The PDK used here is IHP SG13G2 with a modified .lib file: the timing, capacitance and power values were changed, while the .lef, .gds and wire RC files are unchanged. All results below are for the modified .lib, and differ from what the original PDK gives.

==> config.mk <==
export PLATFORM = ihp-sg13g2
export DESIGN_NAME = tt800_ctl
export DESIGN_NICKNAME = d
export VERILOG_FILES = /design/src/rtl/tt800_pkg.sv /design/src/rtl/tt800_ctl_rr_arb2.sv /design/src/rtl/tt800_ctl.sv
export SDC_FILE = /design/constraint.sdc
export NUM_CORES = 1
export LEC_CHECK = 0
export CAP_MARGIN = 20
export CORE_MARGIN = 24
export CORE_UTILIZATION = 50
export DETAILED_ROUTE_END_ITERATION = 16
export DONT_BUFFER_PORTS = 1
export GPL_TIMING_DRIVEN = 1
export LIB_FILES = /design/modified/sg13g2_stdcell_typ_1p20V_25C.lib
export PLACE_DENSITY = 0.65
export SKIP_CTS_REPAIR_TIMING = 1
export SLEW_MARGIN = 20
export SYNTH_ARGS = -nofsm -noshare
export SYNTH_HDL_FRONTEND = slang
export SYNTH_HIERARCHICAL = 1
export SYNTH_SLANG_ARGS = --single-unit
==> constraint.sdc <==
create_clock -name clk -period 15.18 [get_ports clk]
set_input_delay 3.036 -clock clk [delete_from_list [all_inputs] [get_ports clk]]
set_output_delay 3.036 -clock clk [all_outputs]
set_load 0.02 [all_outputs]
==> src/rtl/tt800_pkg.sv <==
// tt800_pkg: shared definitions for the TT800 seeding/arbitration controller.
//   state_t   : controller state encoding
//   TT_N      : TT800 state length in words (words loaded during SEED)
//   LCG_MUL   : multiplier of the LCG that expands the 32-bit seed
//   lcg_next  : one LCG step, v*69069 + 1 mod 2^32
package tt800_pkg;

    typedef enum logic [1:0] {
        ST_IDLE = 2'd0,
        ST_SEED = 2'd1,
        ST_WARM = 2'd2,
        ST_RUN  = 2'd3
    } state_t;

    localparam int unsigned TT_N      = 25;
    localparam logic [31:0] LCG_MUL   = 32'd69069;
    localparam logic [4:0]  SEED_LAST = 5'(TT_N - 1);

    function automatic logic [31:0] lcg_next(input logic [31:0] v);
        return v * LCG_MUL + 32'd1;
    endfunction

endpackage

==> src/rtl/tt800_ctl_rr_arb2.sv <==
// rr_arb2: two-way round-robin arbiter.
//   i_clk, i_rst   : clock, asynchronous active-high reset
//   i_req0, i_req1 : request levels
//   i_adv          : the current winner is actually granted this cycle
//   o_win0, o_win1 : combinational winner (one-hot or zero)
// On a tie the port not granted last wins; after reset port 0 wins the first tie.
module rr_arb2 (
    input  logic i_clk,
    input  logic i_rst,
    input  logic i_req0,
    input  logic i_req1,
    input  logic i_adv,
    output logic o_win0,
    output logic o_win1
);

    logic r_last;   // 1: port 1 was granted last
    logic w_win1;

    assign w_win1 = i_req1 & (~i_req0 | ~r_last);
    assign o_win1 = w_win1;
    assign o_win0 = i_req0 & ~w_win1;

    always_ff @(posedge i_clk or posedge i_rst) begin
        if (i_rst) begin
            r_last <= 1'b1;
        end else if (i_adv && (i_req0 || i_req1)) begin
            r_last <= w_win1;
        end
    end

endmodule

==> src/rtl/tt800_ctl.sv <==
// tt800_ctl: seeds an external TT800 generator, warms it up and then hands
// out its words to two requesters with round-robin arbitration.
//   clk, rst         : clock, asynchronous active-high reset
//   seed_req, seed   : start (re)seeding with seed
//   seeded           : generator seeded and warmed up (RUN)
//   req0/1, gnt0/1   : word requests (level) and single-cycle grants
//   rnd_data         : granted word, valid with gnt0/gnt1
//   gen_en/init/initv: control of the external generator
//   gen_y            : registered tempered output of the generator
//
// state | meaning
// IDLE  | not seeded since reset
// SEED  | loading 25 LCG-expanded state words into the generator
// WARM  | stepping the generator WARMUP times, outputs discarded
// RUN   | serving requests; one word per grant, then one step
module tt800_ctl
    import tt800_pkg::*;
#(
    parameter int WARMUP = 64
) (
    input  logic        clk,
    input  logic        rst,
    input  logic        seed_req,
    input  logic [31:0] seed,
    output logic        seeded,
    input  logic        req0,
    input  logic        req1,
    output logic        gnt0,
    output logic        gnt1,
    output logic [31:0] rnd_data,
    output logic        gen_en,
    output logic        gen_init,
    output logic [31:0] gen_initv,
    input  logic [31:0] gen_y
);

    localparam logic [9:0] WARM_LOAD = 10'(WARMUP - 1);

    state_t      r_state, w_state_nxt;
    logic [4:0]  r_scnt, w_scnt_nxt;
    logic [9:0]  r_wcnt, w_wcnt_nxt;
    logic        r_avail, w_avail_nxt;
    logic        r_seeded, w_seeded_nxt;
    logic        r_gnt0, r_gnt1;
    logic [31:0] r_rnd, w_rnd_nxt;
    logic        r_gen_en, w_gen_en_nxt;
    logic        r_gen_init, w_gen_init_nxt;
    logic [31:0] r_initv, w_initv_nxt;
    logic        w_take;
    logic        w_win0, w_win1;

    rr_arb2 u_arb (
        .i_clk  (clk),
        .i_rst  (rst),
        .i_req0 (req0),
        .i_req1 (req1),
        .i_adv  (w_take),
        .o_win0 (w_win0),
        .o_win1 (w_win1)
    );

    always_ff @(posedge clk or posedge rst) begin
        if (rst) begin
            r_state    <= ST_IDLE;
            r_scnt     <= 5'd0;
            r_wcnt     <= 10'd0;
            r_avail    <= 1'b0;
            r_seeded   <= 1'b0;
            r_gnt0     <= 1'b0;
            r_gnt1     <= 1'b0;
            r_rnd      <= 32'd0;
            r_gen_en   <= 1'b0;
            r_gen_init <= 1'b0;
            r_initv    <= 32'd0;
        end else begin
            r_state    <= w_state_nxt;
            r_scnt     <= w_scnt_nxt;
            r_wcnt     <= w_wcnt_nxt;
            r_avail    <= w_avail_nxt;
            r_seeded   <= w_seeded_nxt;
            r_gnt0     <= w_take & w_win0;
            r_gnt1     <= w_take & w_win1;
            r_rnd      <= w_rnd_nxt;
            r_gen_en   <= w_gen_en_nxt;
            r_gen_init <= w_gen_init_nxt;
            r_initv    <= w_initv_nxt;
        end
    end

    always_comb begin
        w_state_nxt    = r_state;
        w_scnt_nxt     = r_scnt;
        w_wcnt_nxt     = r_wcnt;
        w_avail_nxt    = r_avail;
        w_seeded_nxt   = 1'b0;
        w_rnd_nxt      = r_rnd;
        w_gen_en_nxt   = 1'b0;
        w_gen_init_nxt = 1'b0;
        w_initv_nxt    = r_initv;
        w_take         = 1'b0;

        // A seed request overrides everything, including a pending grant.
        if (seed_req) begin
            w_state_nxt    = ST_SEED;
            w_scnt_nxt     = 5'd0;
            w_initv_nxt    = seed;
            w_gen_en_nxt   = 1'b1;
            w_gen_init_nxt = 1'b1;
            w_avail_nxt    = 1'b0;
        end else begin
            case (r_state)
                ST_IDLE: begin
                    w_state_nxt = ST_IDLE;
                end
                ST_SEED: begin
                    w_gen_en_nxt = 1'b1;
                    if (r_scnt == SEED_LAST) begin
                        w_state_nxt = ST_WARM;
                        w_wcnt_nxt  = WARM_LOAD;
                    end else begin
                        w_gen_init_nxt = 1'b1;
                        w_scnt_nxt     = r_scnt + 5'd1;
                        w_initv_nxt    = lcg_next(r_initv);
                    end
                end
                ST_WARM: begin
                    if (r_wcnt == 10'd0) begin
                        w_state_nxt  = ST_RUN;
                        w_seeded_nxt = 1'b1;
                        w_avail_nxt  = 1'b1;
                    end else begin
                        w_gen_en_nxt = 1'b1;
                        w_wcnt_nxt   = r_wcnt - 10'd1;
                    end
                end
                ST_RUN: begin
                    w_seeded_nxt = 1'b1;
                    // The step issued after a grant refreshes gen_y; only
                    // then is a new word available.
                    if (r_gen_en) begin
                        w_avail_nxt = 1'b1;
                    end else if (r_avail && (req0 || req1)) begin
                        w_take       = 1'b1;
                        w_rnd_nxt    = gen_y;
                        w_gen_en_nxt = 1'b1;
                        w_avail_nxt  = 1'b0;
                    end
                end
                default: begin
                    w_state_nxt = ST_IDLE;
                end
            endcase
        end
    end

    assign seeded    = r_seeded;
    assign gnt0      = r_gnt0;
    assign gnt1      = r_gnt1;
    assign rnd_data  = r_rnd;
    assign gen_en    = r_gen_en;
    assign gen_init  = r_gen_init;
    assign gen_initv = r_initv;

endmodule

==> ihp-sg13g2_excerpts/config.mk <==
# Some lines of ihp-sg13g2/config.mk
# A value set with ?= is a default, which the design's own settings replace.
export DONT_USE_CELLS += \
sg13g2_lgcp_1 \
sg13g2_sighold \
sg13g2_slgcp_1 \
sg13g2_dfrbp_2
export IO_PLACER_V ?= Metal2
export IO_PLACER_H ?= Metal3
export CORE_MARGIN ?= 17.5
export PLACE_DENSITY ?= 0.65
export MIN_ROUTING_LAYER    ?= Metal2
export MAX_ROUTING_LAYER    ?= Metal5
==> ihp-sg13g2_excerpts/tech.lef <==
# Some lines of ihp-sg13g2/lef/sg13g2_tech.lef
LAYER Metal2
  TYPE ROUTING ;
  DIRECTION VERTICAL ;
  PITCH 0.48 ;
  WIDTH 0.20 ;
END Metal2
LAYER Metal3
  TYPE ROUTING ;
  DIRECTION HORIZONTAL ;
  PITCH 0.42 ;
  WIDTH 0.20 ;
END Metal3
LAYER Metal4
  TYPE ROUTING ;
  DIRECTION VERTICAL ;
  PITCH 0.48 ;
  WIDTH 0.20 ;
END Metal4
LAYER Metal5
  TYPE ROUTING ;
  DIRECTION HORIZONTAL ;
  PITCH 0.42 ;
  WIDTH 0.20 ;
END Metal5
# Some lines of ihp-sg13g2/lef/sg13g2_stdcell.lef
SITE CoreSite
  CLASS CORE ;
  SIZE 0.48 BY 3.78 ;
END CoreSite
==> ihp-sg13g2_excerpts/setRC.tcl <==
# Some lines of ihp-sg13g2/setRC.tcl
# Resistance in kohm and capacitance in pF, per um of wire. Final timing uses extracted values instead.
set_layer_rc -layer Metal2 -resistance 2.53519E-03 -capacitance 1.69121E-04
set_layer_rc -layer Metal3 -resistance 1.54329E-03 -capacitance 1.82832E-04
set_layer_rc -layer Metal4 -resistance 6.31424E-04 -capacitance 1.66454E-04
set_layer_rc -layer Metal5 -resistance 6.84051E-04 -capacitance 8.57431E-05
set_wire_rc -signal -resistance 2.07259E-03 -capacitance 1.73072E-04
set_wire_rc -clock -resistance 2.48603E-03 -capacitance 1.44812E-04
==> ihp-sg13g2_excerpts/modified/cells.lib <==
/* modified .lib: these are not the original PDK's values */
/* Excerpt of the modified library that the flow read. Cells: for some kinds of gate, the type with
   the most total area after synthesis of run 1. Some cells of the worst setup path after layout of
   run 1 are included. Delay tables are given for some arcs of that path, cut to the rows and
   columns near its slews and loads. Where several tables fit an arc's edges, the slowest sets its
   delay; tables that set no delay on this path are left out. The other tables are samples, cut to
   their first index points. Other cells, attributes and tables are omitted. */
/* /design/modified/sg13g2_stdcell_typ_1p20V_25C.lib (modified) */
library (sg13g2_stdcell_typ_1p20V_25C) {
  delay_model : table_lookup;
  capacitive_load_unit (1,pf);
  leakage_power_unit : "1pW";
  time_unit : "1ns";
  voltage_unit : "1V";
  input_threshold_pct_fall : 50;
  input_threshold_pct_rise : 50;
  nom_voltage : 1.2;
  output_threshold_pct_fall : 50;
  output_threshold_pct_rise : 50;
  slew_lower_threshold_pct_fall : 20;
  slew_lower_threshold_pct_rise : 20;
  slew_upper_threshold_pct_fall : 80;
  slew_upper_threshold_pct_rise : 80;
  power_lut_template (POWER_7x7ds1) {
    variable_1 : input_transition_time;
    variable_2 : total_output_net_capacitance;
  }
  lu_table_template (TIMING_DELAY_7x7ds1) {
    variable_1 : input_net_transition;
    variable_2 : total_output_net_capacitance;
  }
  power_lut_template (passive_POWER_7x1ds1) {
    variable_1 : input_transition_time;
  }
  cell (sg13g2_a21oi_1) {
    area : 9.072;
    cell_leakage_power : 68.6862;
    pin (Y) {
      direction : "output";
      function : "!((A1*A2)+B1)";
    }
    pin (A1) {
      direction : "input";
      capacitance : 0.00394824;
    }
    pin (A2) {
      direction : "input";
      capacitance : 0.00399483;
    }
    pin (B1) {
      direction : "input";
      capacitance : 0.00377056;
    }
  }
  cell (sg13g2_a22oi_1) {
    area : 10.8486;
    pin (Y) {
      direction : "output";
      function : "!((A1*A2)+(B1*B2))";
      timing () {
        related_pin : "A2";
        timing_sense : negative_unate;
        timing_type : combinational;
        when : "(A1 * B1)";
        cell_rise (TIMING_DELAY_7x7ds1) {
          index_1 ("0.0186, 0.0966, 0.174");
          index_2 ("0.001, 0.0234");
          values ( \
            "0.108049, 0.338219", \
            "0.160929, 0.397674", \
            "0.194033, 0.447582" \
          );
        }
      }
    }
    pin (A1) {
      direction : "input";
      capacitance : 0.00406573;
    }
    pin (A2) {
      direction : "input";
      capacitance : 0.00405535;
    }
    pin (B1) {
      direction : "input";
      capacitance : 0.00397961;
    }
    pin (B2) {
      direction : "input";
      capacitance : 0.00395016;
    }
  }
  cell (sg13g2_and2_1) {
    area : 9.072;
    cell_leakage_power : 78.4377;
    pin (X) {
      direction : "output";
      function : "(A*B)";
      timing () {
        related_pin : "A";
        timing_sense : positive_unate;
        timing_type : combinational;
        cell_fall (TIMING_DELAY_7x7ds1) {
          index_1 ("0.174, 0.3294");
          index_2 ("0.001, 0.0234");
          values ( \
            "0.193993, 0.297092", \
            "0.245289, 0.354791" \
          );
        }
      }
    }
    pin (A) {
      direction : "input";
      capacitance : 0.00254256;
    }
    pin (B) {
      direction : "input";
      capacitance : 0.00253612;
    }
  }
  cell (sg13g2_buf_1) {
    area : 7.2576;
    cell_leakage_power : 44.1268;
    pin (X) {
      direction : "output";
      function : "A";
      timing () {
        related_pin : "A";
        timing_sense : positive_unate;
        timing_type : combinational;
        cell_rise (TIMING_DELAY_7x7ds1) {
          index_1 ("0.0186, 0.0966, 0.174, 0.3294");
          index_2 ("0.0234, 0.039, 0.0648, 0.108");
          values ( \
            "0.118774, 0.163658, 0.237744, 0.361498", \
            "0.153705, 0.198661, 0.272631, 0.396575", \
            "0.175902, 0.220773, 0.294867, 0.418646", \
            "0.208785, 0.253572, 0.327331, 0.450964" \
          );
        }
      }
    }
    pin (A) {
      direction : "input";
      capacitance : 0.00287451;
    }
  }
  cell (sg13g2_dfrbpq_1) {
    area : 48.9888;
    cell_leakage_power : 275.679;
    pin (Q) {
      direction : "output";
      function : "IQ";
      timing () {
        related_pin : "CLK";
        timing_sense : non_unate;
        timing_type : rising_edge;
        cell_rise (TIMING_DELAY_7x7ds1) {
          index_1 ("0.0186, 0.0966");
          index_2 ("0.001, 0.0234, 0.039");
          values ( \
            "0.193827, 0.274729, 0.328441", \
            "0.240415, 0.32203, 0.375886" \
          );
        }
      }
    }
    pin (CLK) {
      direction : "input";
      capacitance : 0.00285277;
      internal_power () {
        rise_power (passive_POWER_7x1ds1) {
          index_1 ("0.0186, 0.0966");
          values ( \
            "0.00927931, 0.00895482" \
          );
        }
      }
    }
    pin (D) {
      direction : "input";
      capacitance : 0.00146221;
    }
    pin (RESET_B) {
      direction : "input";
      capacitance : 0.00523926;
    }
    ff (IQ,IQN) {
      clear : "RESET_B'";
      clocked_on : "CLK";
      next_state : "D";
    }
  }
  cell (sg13g2_inv_1) {
    area : 5.4432;
    cell_leakage_power : 34.0217;
    pin (Y) {
      direction : "output";
      function : "!(A)";
      timing () {
        related_pin : "A";
        timing_sense : negative_unate;
        timing_type : combinational;
        cell_rise (TIMING_DELAY_7x7ds1) {
          index_1 ("0.0186, 0.0966");
          index_2 ("0.001, 0.0234");
          values ( \
            "0.0318753, 0.13159", \
            "0.0617418, 0.197437" \
          );
        }
      }
    }
    pin (A) {
      direction : "input";
      capacitance : 0.00367034;
    }
  }
  cell (sg13g2_mux2_1) {
    area : 18.144;
    cell_leakage_power : 83.7553;
    pin (X) {
      direction : "output";
      function : "(!S*A0)+(S*A1)";
      timing () {
        related_pin : "A0";
        timing_sense : positive_unate;
        timing_type : combinational;
        cell_rise (TIMING_DELAY_7x7ds1) {
          index_1 ("0.0186, 0.0966, 0.174");
          index_2 ("0.001, 0.0234, 0.039");
          values ( \
            "0.116644, 0.220909, 0.286447", \
            "0.169077, 0.273834, 0.339514", \
            "0.204757, 0.310833, 0.376725" \
          );
        }
      }
    }
    pin (A0) {
      direction : "input";
      capacitance : 0.00330885;
    }
    pin (A1) {
      direction : "input";
      capacitance : 0.00343269;
    }
    pin (S) {
      direction : "input";
      capacitance : 0.00600987;
    }
  }
  cell (sg13g2_nand2_1) {
    area : 7.2576;
    cell_leakage_power : 57.6844;
    pin (Y) {
      direction : "output";
      function : "!(A*B)";
      timing () {
        related_pin : "B";
        timing_sense : negative_unate;
        timing_type : combinational;
        cell_fall (TIMING_DELAY_7x7ds1) {
          index_1 ("0.0966, 0.174, 0.3294");
          index_2 ("0.001, 0.0234, 0.039");
          values ( \
            "0.0728272, 0.201373, 0.280024", \
            "0.0902449, 0.239558, 0.322082", \
            "0.112646, 0.302055, 0.394907" \
          );
        }
      }
    }
    pin (A) {
      direction : "input";
      capacitance : 0.00395372;
    }
    pin (B) {
      direction : "input";
      capacitance : 0.00408002;
    }
  }
  cell (sg13g2_nor2_1) {
    area : 7.2576;
    cell_leakage_power : 48.0956;
    pin (Y) {
      direction : "output";
      function : "!(A+B)";
    }
    pin (A) {
      direction : "input";
      capacitance : 0.0040137;
    }
    pin (B) {
      direction : "input";
      capacitance : 0.00385316;
    }
  }
  cell (sg13g2_nor4_1) {
    area : 10.8864;
    pin (Y) {
      direction : "output";
      function : "!(A+B+C+D)";
      timing () {
        related_pin : "D";
        timing_sense : negative_unate;
        timing_type : combinational;
        cell_fall (TIMING_DELAY_7x7ds1) {
          index_1 ("0.3294, 0.6408, 1.263");
          index_2 ("0.001, 0.0234");
          values ( \
            "0.0955623, 0.247629", \
            "0.119594, 0.337309", \
            "0.143474, 0.458929" \
          );
        }
      }
    }
    pin (A) {
      direction : "input";
      capacitance : 0.00394251;
    }
    pin (B) {
      direction : "input";
      capacitance : 0.00396396;
    }
    pin (C) {
      direction : "input";
      capacitance : 0.00392348;
    }
    pin (D) {
      direction : "input";
      capacitance : 0.00373902;
    }
  }
  cell (sg13g2_o21ai_1) {
    area : 9.072;
    cell_leakage_power : 62.0536;
    pin (Y) {
      direction : "output";
      function : "!((A1+A2)*B1)";
      timing () {
        related_pin : "A1";
        timing_sense : negative_unate;
        timing_type : combinational;
        cell_fall (TIMING_DELAY_7x7ds1) {
          index_1 ("0.3294, 0.6408");
          index_2 ("0.001, 0.0234, 0.039");
          values ( \
            "0.11147, 0.254549, 0.329951", \
            "0.137592, 0.328458, 0.419869" \
          );
        }
      }
      internal_power () {
        related_pin : "B1";
        rise_power (POWER_7x7ds1) {
          index_1 ("0.0186, 0.0966");
          index_2 ("0.001, 0.0234, 0.039");
          values ( \
            "0.00210589, 0.0027445, 0.00273502", \
            "0.00191518, 0.002451, 0.00249946" \
          );
        }
      }
    }
    pin (A1) {
      direction : "input";
      capacitance : 0.00428187;
    }
    pin (A2) {
      direction : "input";
      capacitance : 0.00424256;
    }
    pin (B1) {
      direction : "input";
      capacitance : 0.00407623;
    }
  }
  cell (sg13g2_or2_1) {
    area : 9.072;
    cell_leakage_power : 56.2985;
    pin (X) {
      direction : "output";
      function : "(A+B)";
      timing () {
        related_pin : "A";
        timing_sense : positive_unate;
        timing_type : combinational;
        cell_rise (TIMING_DELAY_7x7ds1) {
          index_1 ("0.0186, 0.0966");
          index_2 ("0.001, 0.0234");
          values ( \
            "0.064258, 0.139469", \
            "0.106625, 0.182432" \
          );
        }
      }
    }
    pin (A) {
      direction : "input";
      capacitance : 0.0029625;
    }
    pin (B) {
      direction : "input";
      capacitance : 0.00275654;
    }
  }
  cell (sg13g2_xnor2_1) {
    area : 14.5152;
    cell_leakage_power : 114.913;
    pin (Y) {
      direction : "output";
      function : "!(A^B)";
      internal_power () {
        related_pin : "B";
        rise_power (POWER_7x7ds1) {
          index_1 ("0.0186, 0.0966");
          index_2 ("0.001, 0.0234, 0.039");
          values ( \
            "0.00946605, 0.0094267, 0.00921194", \
            "0.00906479, 0.00925239, 0.0092068" \
          );
        }
      }
    }
    pin (A) {
      direction : "input";
      capacitance : 0.00781429;
    }
    pin (B) {
      direction : "input";
      capacitance : 0.00707275;
    }
  }
  cell (sg13g2_xor2_1) {
    area : 14.5152;
    pin (X) {
      direction : "output";
      function : "(A^B)";
      timing () {
        related_pin : "B";
        timing_sense : non_unate;
        timing_type : combinational;
        cell_fall (TIMING_DELAY_7x7ds1) {
          index_1 ("0.0966, 0.174, 0.3294");
          index_2 ("0.001, 0.0234");
          values ( \
            "0.112197, 0.288853", \
            "0.142259, 0.349671", \
            "0.183782, 0.445626" \
          );
        }
      }
    }
    pin (A) {
      direction : "input";
      capacitance : 0.00798593;
    }
    pin (B) {
      direction : "input";
      capacitance : 0.0071385;
    }
  }
}
# results with the modified .lib
; The excerpt's cells in the synthesized netlist of run 1
[synth_cells_by_type]
columns = cell, n, total_area_um2
row1 = xnor2_1, 340, 4935.2
row2 = dfrbpq_1, 88, 4311.0
row3 = o21ai_1, 224, 2032.1
row4 = nand2_1, 256, 1857.9
row5 = a21oi_1, 166, 1506.0
row6 = xor2_1, 103, 1495.1
row7 = nor2_1, 204, 1480.6
row8 = buf_1, 194, 1408.0
row9 = mux2_1, 65, 1179.4
row10 = a22oi_1, 59, 640.1
row11 = and2_1, 60, 544.3
row12 = inv_1, 51, 277.6
row13 = or2_1, 27, 244.9
row14 = nor4_1, 1, 10.9
row15 = other types (19), 409, 4514.2
row16 = all cells, 2247, 26437.2

; Slew, load and delay along the final worst setup path of run 1
; Extracted parasitics: loads include the wires, and delays are computed at the effective capacitance, not at the whole load.
[layout_path_start]
path_type = reg-to-reg
launch_clock_arrival_ns = 0.3333
[layout_path_arcs]
columns = cell, arc, edge_in_out, input_wire_delay_ns, input_transition_ns, load_cap_pF, arc_delay_ns, t_out_ns
row1 = dfrbpq_1, CLK->Q, rise->rise, 0.0000, 0.0320, 0.0334, 0.3170, 0.6504
row2 = buf_1, A->X, rise->rise, 0.0001, 0.1746, 0.0535, 0.2614, 0.9119
row3 = buf_1, A->X, rise->rise, 0.0020, 0.2294, 0.0487, 0.2596, 1.1735
row4 = buf_1, A->X, rise->rise, 0.0012, 0.2097, 0.0493, 0.2575, 1.4322
row5 = buf_1, A->X, rise->rise, 0.0007, 0.2121, 0.0360, 0.2198, 1.6526
row6 = buf_1, A->X, rise->rise, 0.0004, 0.1572, 0.0329, 0.1980, 1.8511
row7 = xor2_1, A->X, rise->rise, 0.0004, 0.1443, 0.0139, 0.3288, 2.1804
row8 = xor2_1, B->X, rise->fall, 0.0001, 0.2699, 0.0195, 0.3673, 2.5477
row9 = and2_1, A->X, fall->fall, 0.0001, 0.2818, 0.0162, 0.3023, 2.8502
row10 = a21o_1, B1->X, fall->fall, 0.0003, 0.1127, 0.0052, 0.2458, 3.0962
row11 = a221oi_1, B1->Y, fall->rise, 0.0000, 0.0604, 0.0102, 0.3389, 3.4352
row12 = xnor2_1, A->Y, rise->rise, 0.0002, 0.3513, 0.0245, 0.5048, 3.9402
row13 = xor2_1, A->X, rise->rise, 0.0007, 0.4133, 0.0114, 0.4030, 4.3438
row14 = xnor2_1, B->Y, rise->rise, 0.0002, 0.2567, 0.0181, 0.3949, 4.7389
row15 = xnor2_1, A->Y, rise->rise, 0.0002, 0.3399, 0.0372, 0.6296, 5.3687
row16 = xnor2_1, A->Y, rise->rise, 0.0005, 0.5692, 0.0145, 0.4456, 5.8149
row17 = nor4_1, D->Y, rise->fall, 0.0002, 0.3487, 0.0050, 0.1249, 5.9400
row18 = a22oi_1, A2->Y, fall->rise, 0.0000, 0.0994, 0.0203, 0.3667, 6.3067
row19 = o21ai_1, A1->Y, rise->fall, 0.0001, 0.3871, 0.0125, 0.1941, 6.5009
row20 = a221oi_1, B2->Y, fall->rise, 0.0002, 0.1328, 0.0211, 0.5792, 7.0803
row21 = o21ai_1, A1->Y, rise->fall, 0.0002, 0.5630, 0.0086, 0.1916, 7.2722
row22 = a21oi_2, A2->Y, fall->rise, 0.0000, 0.1310, 0.0078, 0.1886, 7.4609
row23 = xnor2_1, B->Y, rise->rise, 0.0000, 0.1333, 0.0058, 0.2052, 7.6661
row24 = nand2_1, B->Y, rise->fall, 0.0000, 0.1995, 0.0050, 0.1215, 7.7876
row25 = a22oi_1, B1->Y, fall->rise, 0.0000, 0.0857, 0.0021, 0.1586, 7.9463
[layout_capture]
arrival_time_ns = 7.9463
required_ns = 15.3582
path_slack_ns = 7.4119

# results with the modified .lib
==> results of run 1 <==
==> cells by family after synthesis <==
group,Yosys count,synth area share
and+or+nand+nor,823,0.259
AOI/OAI and AO/OA,563,0.216
xor gates and xnor gates,443,0.243
buffers and inverters,265,0.0734
DFF,88,0.163
muxes,65,0.0446
==> metrics by stage <==
stage                     instances  utilization  setup WS, ns  cell area (um^2)  hold slack [ns]
after floorplan                2247            -          9.05             26400            0.330
after global placement         2201        0.499          7.70             26000            0.343
after detailed placement       2201        0.499          7.55             26000            0.355
after CTS                      2226        0.514          7.50             26800            0.364
after global routing           2226        0.514          6.74             26800            0.399
final                          2226        0.514          7.41             26800            0.370
==> layout make-up <==
cell class | instances | area, um^2
sequential | 88 | 4310
fill | 3214 | 25300
multi-input combinational | 1894 | 20200
clock buffer | 25 | 807
timing repair buffer | 167 | 1210
inverter | 52 | 285
==> critical path: stages, from the launching register on <==
cell,delay [ns]
dfrbpq_1,0.32
buf_1,0.26
buf_1,0.26
buf_1,0.26
buf_1,0.22
buf_1,0.20
xor2_1,0.33
xor2_1,0.37
and2_1,0.30
a21o_1,0.25
a221oi_1,0.34
xnor2_1,0.50
xor2_1,0.40
xnor2_1,0.39
xnor2_1,0.63
xnor2_1,0.45
nor4_1,0.12
a22oi_1,0.37
o21ai_1,0.19
a221oi_1,0.58
o21ai_1,0.19
a21oi_2,0.19
xnor2_1,0.21
nand2_1,0.12
a22oi_1,0.16
==> metal layers <==
metal	wire length (um)	share of wire	track usage	vias up
Metal5	28	0.00043	0	-
Metal4	3900	0.060	0.00541	8
Metal3	28000	0.43	0.168	575
Metal2	33200	0.51	0.271	6987
Metal1	-	-	-	7516
==> synthesized netlist by cell type <==
cell      instances
buf_2            14
nand4_1          11
dfrbpq_1         88
nand3_1          45
nor2b_1          45
inv_2             1
buf_16            1
a221oi_1         48
or3_1            14
and2_1           60
a22oi_1          59
xor2_1          103
and3_1           17
nand2_1         256
inv_1            51
nor2_2            1
and4_1            7
mux2_1           65
a21oi_1         166
buf_1           194
buf_8             2
buf_4             2
nor2_1          204
or4_1             2
nor4_1            1
nand2b_1         81
nor3_1           40
a21o_1           65
nand3b_1         12
o21ai_1         224
xnor2_1         340
or2_1            27
a21oi_2           1
==> flip-flops by register name, summed over array words and instances (netlist names), 2 cells and up <==
register / count
r_scnt: 5
gen_initv: 32
r_wcnt: 10
r_state: 2
rnd_data: 32
==> final timing paths <==
path / start / to / slack, ns / cells after the start
max reg2reg: gen_initv[8]$_DFFE_PP0P_ / gen_initv[31]$_DFFE_PP0P_ / 7.41 / 24
min reg2reg: r_wcnt[8]$_DFFE_PP0P_ / r_wcnt[8]$_DFFE_PP0P_ / 0.37 / 2
min in group asynchronous: rst / u_arb/r_last$_DFFE_PP1P_ / 2.89 / 1
max in group asynchronous: rst / r_scnt[2]$_DFFE_PP0P_ / 11.27 / 4
min: r_wcnt[8]$_DFFE_PP0P_ / r_wcnt[8]$_DFFE_PP0P_ / 0.37 / 2
max: gen_initv[8]$_DFFE_PP0P_ / gen_initv[31]$_DFFE_PP0P_ / 7.41 / 24
==> flow_summary.json, run 1 <==
{
  "finalSetupTns_ns": 0,
  "syn2layout_area_growth_pct": 1.37,
  "slew_viol_final": 0,
  "drive_above_1_share": 0.00898,
  "cts.sinks": 88,
  "fmax_mhz": 129,
  "ioPinCount": 138,
  "die_x_um": 278,
  "cp.required_ns": 15.36,
  "grt-ovfl-total": 0,
  "fp.coreArea_um2": 52100,
  "rsz0062_at_grt": "false",
  "port_buffers": 0,
  "min_path_type": "register to register",
  "final_cell_mix": "340 x xnor2_1, 256 x nand2_1, 224 x o21ai_1",
  "synth.distinct_cells": 33,
  "cts_made_buffers": 17,
  "path_clk_slew_ns": 0.03,
  "antenna_found_initial": 0,
  "drc": 0,
  "grt_pass1_wl_mm": 99.3,
  "max_slew_margin": 0.588,
  "ys_warn_count": 4,
  "grt_max_degree": 74,
  "violations": "fanout limit",
  "tap_cells": 0,
  "dp_hpwl_mm": 53.5,
  "syn_nets": 2316,
  "routed_wl_mm": 65.0,
  "vias": 15100,
  "nNetsFinal": 2289,
  "cp-end-kind": "register",
  "finalHoldViolations": 0,
  "avgSynthCellArea_um2": 11.8,
  "outcome": "complete, but fails checks",
  "post_drt_via_cell_ratio": 6.78,
  "synth.top_cell.area_share": 0.187,
  "critPathMaxFanout": 8,
  "cts_tree": "built",
  "critPathArrivalTime_ns": 7.95,
  "grt_use_total": 0.108,
  "diodes": 0,
  "drv_fanout": 1,
  "mostFrequentLayoutCell": "xnor2_1",
  "wire_per_inst_um": 29.2,
  "start_util": 0.507,
  "ys_ff_latch": 88,
  "synth_area_um2": 26400,
  "place_congestion": 0.502,
  "synth_cells": 2247,
  "post-route-period-util": 0.512,
  "worst_pin_slew_ns": 1.03,
  "h-tree-depth": 4,
  "clkLatencyLatePin_ns": 0.36,
  "cts_root_buf": "buf_8",
  "drtIter0Drc": 1142,
  "fp-row-count": 60,
  "min_period_ns": 7.77,
  "finalSetupViolCount": 0,
  "yosysSeqAreaShare": 0.163,
  "synth_top_cell_by_area": "xnor2_1",
  "synth.area.top_cells": "xnor2_1 19%, dfrbpq_1 16%, o21ai_1 7.7%",
  "drt-pass1-iter-count": 5,
  "die-area_um2": 77300,
  "maxCapViolCount": 0,
  "clock_path_buffers": 2,
  "ant_nets": 0,
  "cp-start-kind": "register",
  "critPathKind": "register to register",
  "grt_pass1_vias": 14600,
  "die_h_um": 278,
  "skew_ns": 0.0317
}
Power of run 1 is left out: the tool's default activity adds up to more than one toggle a clock period on the data nets, which glitch-free logic cannot reach.
==> inputs of run 2 (changes only) <==
==> constraint.sdc (replaced) <==
create_clock -name clk -period 7.6 [get_ports clk]
set_input_delay 1.52 -clock clk [delete_from_list [all_inputs] [get_ports clk]]
set_output_delay 1.52 -clock clk [all_outputs]
set_load 0.02 [all_outputs]
# results with the modified .lib
==> run 2 against run 1 <==
Against the previous run: the flow still finishes with violations (fanout limit); die area stayed put; via count is 2.1% higher; register-to-register slack worse by 7.0 ns; cell count is 2.8% higher; fmax is 8.7% higher; non-clock buffer count is 63 higher; critical endpoint unchanged; critical path type unchanged; sequential cell count stayed put; design area is 1.9% higher.
==> flow_summary.json, run 2 (synthesized netlist as in run 1, its figures left out) <==
{
  "place_congestion": 0.515,
  "fmax_mhz": 140,
  "h-tree-depth": 4,
  "fp-row-count": 60,
  "slew_viol_final": 0,
  "outcome": "complete, but fails checks",
  "tap_cells": 0,
  "metal4_usage": 0.00201,
  "maxCapViolCount": 0,
  "grt_pass1_vias": 14500,
  "drc": 0,
  "grt_use_metal3": 0.172,
  "finalSetupViolCount": 0,
  "final_util": 0.524,
  "cts_tree": "built",
  "post-route-period-util": 0.940,
  "cts_root_buf": "buf_8",
  "clkLatencyLatePin_ns": 0.36,
  "finalSetupTns_ns": 0,
  "mostFrequentLayoutCell": "xnor2_1",
  "start_util": 0.507,
  "cp-start-kind": "register",
  "clock_path_buffers": 2,
  "ioPinCount": 138,
  "path_cells": "buf_1 -> buf_1 -> nand2b_1 -> a221oi_1 -> xor2_1 -> xnor2_1 -> a21o_1 -> o21ai_1 -> a221oi_1 -> xnor2_1 -> and2_1 -> nor2_1 -> xnor2_1 -> or2_1 -> a221oi_1 -> o21ai_1 -> a221oi_1 -> o21ai_1 -> a21oi_2 -> xnor2_1 -> nand2_1 -> a22oi_1",
  "slowest_delay_ns": 0.65,
  "routed_wl_mm": 66.4,
  "die_x_um": 278,
  "critPathMaxFanout": 8,
  "grt_pass1_wl_mm": 100,
  "grt-ovfl-total": 0,
  "hold_ws_ns": 0.365,
  "critical_path.top_delay_family": "compound AO/OA/AOI/OAI gates",
  "die_h_um": 278,
  "cp-end-kind": "register",
  "critPathArrivalTime_ns": 7.32,
  "drt-pass1-iter-count": 5,
  "nNetsFinal": 2352,
  "drtIter0Drc": 1117,
  "grt_use_total": 0.109,
  "cts_made_buffers": 17,
  "worst_pin_slew_ns": 0.682,
  "drive_above_1_share": 0.0197,
  "grt_use_metal2": 0.274,
  "ant_nets": 0,
  "cp.required_ns": 7.77,
  "post_drt_via_cell_ratio": 6.73,
  "max_slew_margin": 0.728,
  "min_path_type": "register to register",
  "rsz0062_at_grt": "false",
  "grt_max_degree": 74,
  "critPathKind": "register to register",
  "wire_per_inst_um": 29.0,
  "antenna_found_initial": 0,
  "path_clk_slew_ns": 0.04,
  "skew_ns": 0.0199,
  "min_period_ns": 7.14,
  "drv_fanout": 1,
  "die-area_um2": 77300,
  "busiest_layer": "Metal2",
  "final_cell_mix": "340 x xnor2_1, 256 x nand2_1, 224 x o21ai_1",
  "fp.coreArea_um2": 52100,
  "placed_area_um2": 26200,
  "vias": 15400,
  "cp_num_buf_inv": 2,
  "cts.sinks": 88,
  "final_area_um2": 27300,
  "syn2layout_area_growth_pct": 3.27,
  "port_buffers": 0,
  "cp_slowest_cell": "a221oi_1",
  "finalHoldViolations": 0,
  "violations": "fanout limit",
  "dp_hpwl_mm": 54.3,
  "diodes": 0
}
[run 2: cell types whose count changed in the layout (fill, tap and decap cells not counted), sizes merged]
| cell | before | now |
|---|---|---|
| buf | 192 | 255 |
[run 2: cell type report]
cell class	instances	area, um^2
inverters	52	285
flip-flops and latches	88	4310
fillers	3197	24800
repair buffers	230	1710
clock buffers	25	807
multi-input cells	1894	20200
[run 2: routing by layer]
metal   wire [um]  up-vias
Metal2      34500     7174
Metal5          7        -
Metal4       3440        4
Metal1          -     7636
Metal3      28500      583
[run 2: path summary, 6_finish.rpt]
path | from | end | slack [ns] | depth (start not counted)
min | r_wcnt[8]$_DFFE_PP0P_ | r_wcnt[8]$_DFFE_PP0P_ | 0.37 | 2
max in group asynchronous | rst | gen_initv[23]$_DFFE_PP0P_ | 4.90 | 6
max | gen_initv[15]$_DFFE_PP0P_ | gen_initv[31]$_DFFE_PP0P_ | 0.46 | 22
max reg2reg | gen_initv[15]$_DFFE_PP0P_ | gen_initv[31]$_DFFE_PP0P_ | 0.46 | 22
min in group asynchronous | rst | u_arb/r_last$_DFFE_PP1P_ | 1.35 | 1
min reg2reg | r_wcnt[8]$_DFFE_PP0P_ | r_wcnt[8]$_DFFE_PP0P_ | 0.37 | 2
[run 2: worst min-delay path, delay by kind of cell (launching register included)]
kind,cells,cell delay (ns)
flip-flops,1,0.22
AO/OA/AOI/OAI,2,0.09
[run 2: through the flow]
stage | std cells | setup slack (ns)
finish | 2289 | 0.456
global route | 2289 | 0.0155
CTS | 2249 | 0.172
detailed placement | 2224 | 0.195
global placement | 2224 | 0.408
floorplan | 2247 | 1.47
Power of run 2 is left out for the same reason.
==> inputs of run 3 (changes only) <==
--- a/config.mk
+++ b/config.mk
@@ -8,9 +8,10 @@
 export CAP_MARGIN = 20
 export CORE_MARGIN = 24
 export CORE_UTILIZATION = 50
+export CTS_BUF_LIST = sg13g2_buf_16
 export DETAILED_ROUTE_END_ITERATION = 16
 export DONT_BUFFER_PORTS = 1
-export GPL_TIMING_DRIVEN = 1
+export GPL_TIMING_DRIVEN = 0
 export LIB_FILES = /design/modified/sg13g2_stdcell_typ_1p20V_25C.lib
 export PLACE_DENSITY = 0.65
 export SKIP_CTS_REPAIR_TIMING = 1
# results with the modified .lib
==> run 3 against run 2 <==
Against the previous run: the flow still finishes with violations (fanout limit); utilization grew 3.1 points; cell count grew 8.4%; highest routed layer unchanged; largest cell class unchanged; sequential cell count is the same.
==> flow_summary.json, run 3 (synthesized netlist as in run 1, its figures left out) <==
{
  "post-route-period-util": 0.962,
  "cp.required_ns": 7.62,
  "drive_above_1_share": 0.0342,
  "nNetsFinal": 2545,
  "route.metal3.wl_mm": 34.9,
  "timing.rr.end": "gen_initv[30]$_DFFE_PP0P_",
  "min_period_ns": 7.31,
  "metal2Wirelength_mm": 38.5,
  "cts_root_buf": "buf_16",
  "final_cell_count_no_fill": 2482,
  "grt_pass1_vias": 15300,
  "drv_fanout": 1,
  "place_congestion": 0.555,
  "die-area_um2": 77300,
  "outcome": "complete, but fails checks",
  "final_util": 0.554,
  "grt_max_degree": 17,
  "drc": 0,
  "fp-row-count": 60,
  "grt_pass1_wl_mm": 116,
  "cts_tree": "built",
  "rrSetupSlack_ns": 0.29,
  "crit_top_cell": "a221oi_1",
  "max_slew_margin": 0.735,
  "final_area_um2": 28900,
  "grt_use_total": 0.132,
  "numPlacedInstances": 2384,
  "post_drt_via_cell_ratio": 6.81,
  "vias": 16900,
  "critPathKind": "register to register",
  "grt-ovfl-total": 0,
  "diodes": 0,
  "hold_ws_ns": 0.378,
  "ioPinCount": 138,
  "skew_ns": 0.00997,
  "slowest_delay_ns": 0.64,
  "fmax_mhz": 137,
  "finalHoldViolations": 0,
  "path_cells": "buf_2 -> buf_1 -> inv_1 -> a221oi_1 -> xor2_1 -> xnor2_1 -> a21o_1 -> o21ai_1 -> a221oi_1 -> xnor2_1 -> and2_1 -> nor2_1 -> xnor2_1 -> or2_1 -> buf_1 -> a221oi_1 -> o21ai_1 -> a221oi_1 -> buf_2 -> nand2_1 -> nand2_1 -> o21ai_1 -> xnor2_1 -> a221oi_1",
  "die_x_um": 278,
  "placed_area_um2": 27400,
  "cp_slowest_cell": "a221oi_1",
  "ant_nets": 0,
  "routed_wl_mm": 80.8,
  "min_path_type": "register to register",
  "r2r_cells": 24,
  "wire_per_inst_um": 32.6,
  "wl_metal4_mm": 6.98,
  "violations": "fanout limit",
  "startpoint": "gen_initv[15]$_DFFE_PP0P_",
  "mostFrequentLayoutCell": "buf_1",
  "cts_made_buffers": 17,
  "critPathMaxFanout": 8,
  "rsz0062_at_grt": "true",
  "maxCapViolCount": 0,
  "die_h_um": 278,
  "drt-pass1-iter-count": 5,
  "clock_path_buffers": 2,
  "dp_hpwl_mm": 66.8,
  "worst_pin_slew_ns": 0.666,
  "cp-end-kind": "register",
  "port_buffers": 0,
  "fp.coreArea_um2": 52100,
  "path_clk_slew_ns": 0.03,
  "critical_path.endpoint": "gen_initv[30]$_DFFE_PP0P_",
  "reg2reg_from": "gen_initv[15]$_DFFE_PP0P_",
  "cp-start-kind": "register",
  "critPathArrivalTime_ns": 7.33,
  "slew_viol_final": 0,
  "antenna_found_initial": 0,
  "drtIter0Drc": 1460,
  "cts.sinks": 88,
  "start_util": 0.507,
  "clkLatencyLatePin_ns": 0.25,
  "finalSetupViolCount": 0,
  "h-tree-depth": 4,
  "tap_cells": 0,
  "syn2layout_area_growth_pct": 9.31,
  "final_cell_mix": "368 x buf_1, 340 x xnor2_1, 256 x nand2_1"
}
-- run 3: cell types whose count changed in the layout (fill, tap and decap cells not counted), moves of 2 or more --
| cell | previous run | this run |
|---|---|---|
| inv_1 | 51 | 59 |
| buf_2 | 25 | 50 |
| buf_1 | 213 | 368 |
| buf_16 | 16 | 18 |
| a21oi_1 | 166 | 157 |
| buf_4 | 0 | 2 |
| a21oi_2 | 1 | 10 |
-- run 3: layout make-up --
class / instances / area (um^2)
plain buffers: 213 / 1660
clock buffers: 17 / 771
clock inverters: 8 / 43.5
fillers: 3149 / 23200
inverters: 52 / 285
multi-input cells: 1894 / 20200
flip-flops and latches: 88 / 4310
repair buffers: 210 / 1590
-- run 3: critical path: cells and delay by family, from the launching register on --
family	cells	cell delay, ns
AOI/OAI and AO/OA	9	2.99
buffers and inverters	5	1.14
DFF	1	0.36
and+or+nand+nor	5	0.73
xor gates and xnor gates	5	1.87
-- run 3: worst min path at each step --
stage | endpoint | slack, ns | startpoint | depth (start not counted)
finish | r_wcnt[8]$_DFFE_PP0P_ | 0.38 | r_wcnt[8]$_DFFE_PP0P_ | 2
detailed placement | r_wcnt[8]$_DFFE_PP0P_ | 0.36 | r_wcnt[8]$_DFFE_PP0P_ | 2
global placement | r_wcnt[8]$_DFFE_PP0P_ | 0.35 | r_wcnt[8]$_DFFE_PP0P_ | 2
global route | r_wcnt[8]$_DFFE_PP0P_ | 0.40 | r_wcnt[8]$_DFFE_PP0P_ | 2
CTS | r_wcnt[8]$_DFFE_PP0P_ | 0.37 | r_wcnt[8]$_DFFE_PP0P_ | 2
floorplan | r_wcnt[8]$_DFFE_PP0P_ | 0.33 | r_wcnt[8]$_DFFE_PP0P_ | 2
-- run 3: stage by stage --
step / setup slack, ns / TNS, ns
5_1_grt: -0.0251 / -0.0251
6_report: 0.288 / 0
3_3_place_gp: 0.115 / 0
2_1_floorplan: 1.47 / 0
4_1_cts: -0.458 / -1.64
3_5_place_dp: -0.374 / -1.17
-- run 3: per-layer routing --
layer	track usage	share of wire
Metal2	0.326	0.48
Metal3	0.208	0.43
Metal4	0.00692	0.086
Metal5	0.000491	0.0060
Power of run 3 is left out for the same reason.
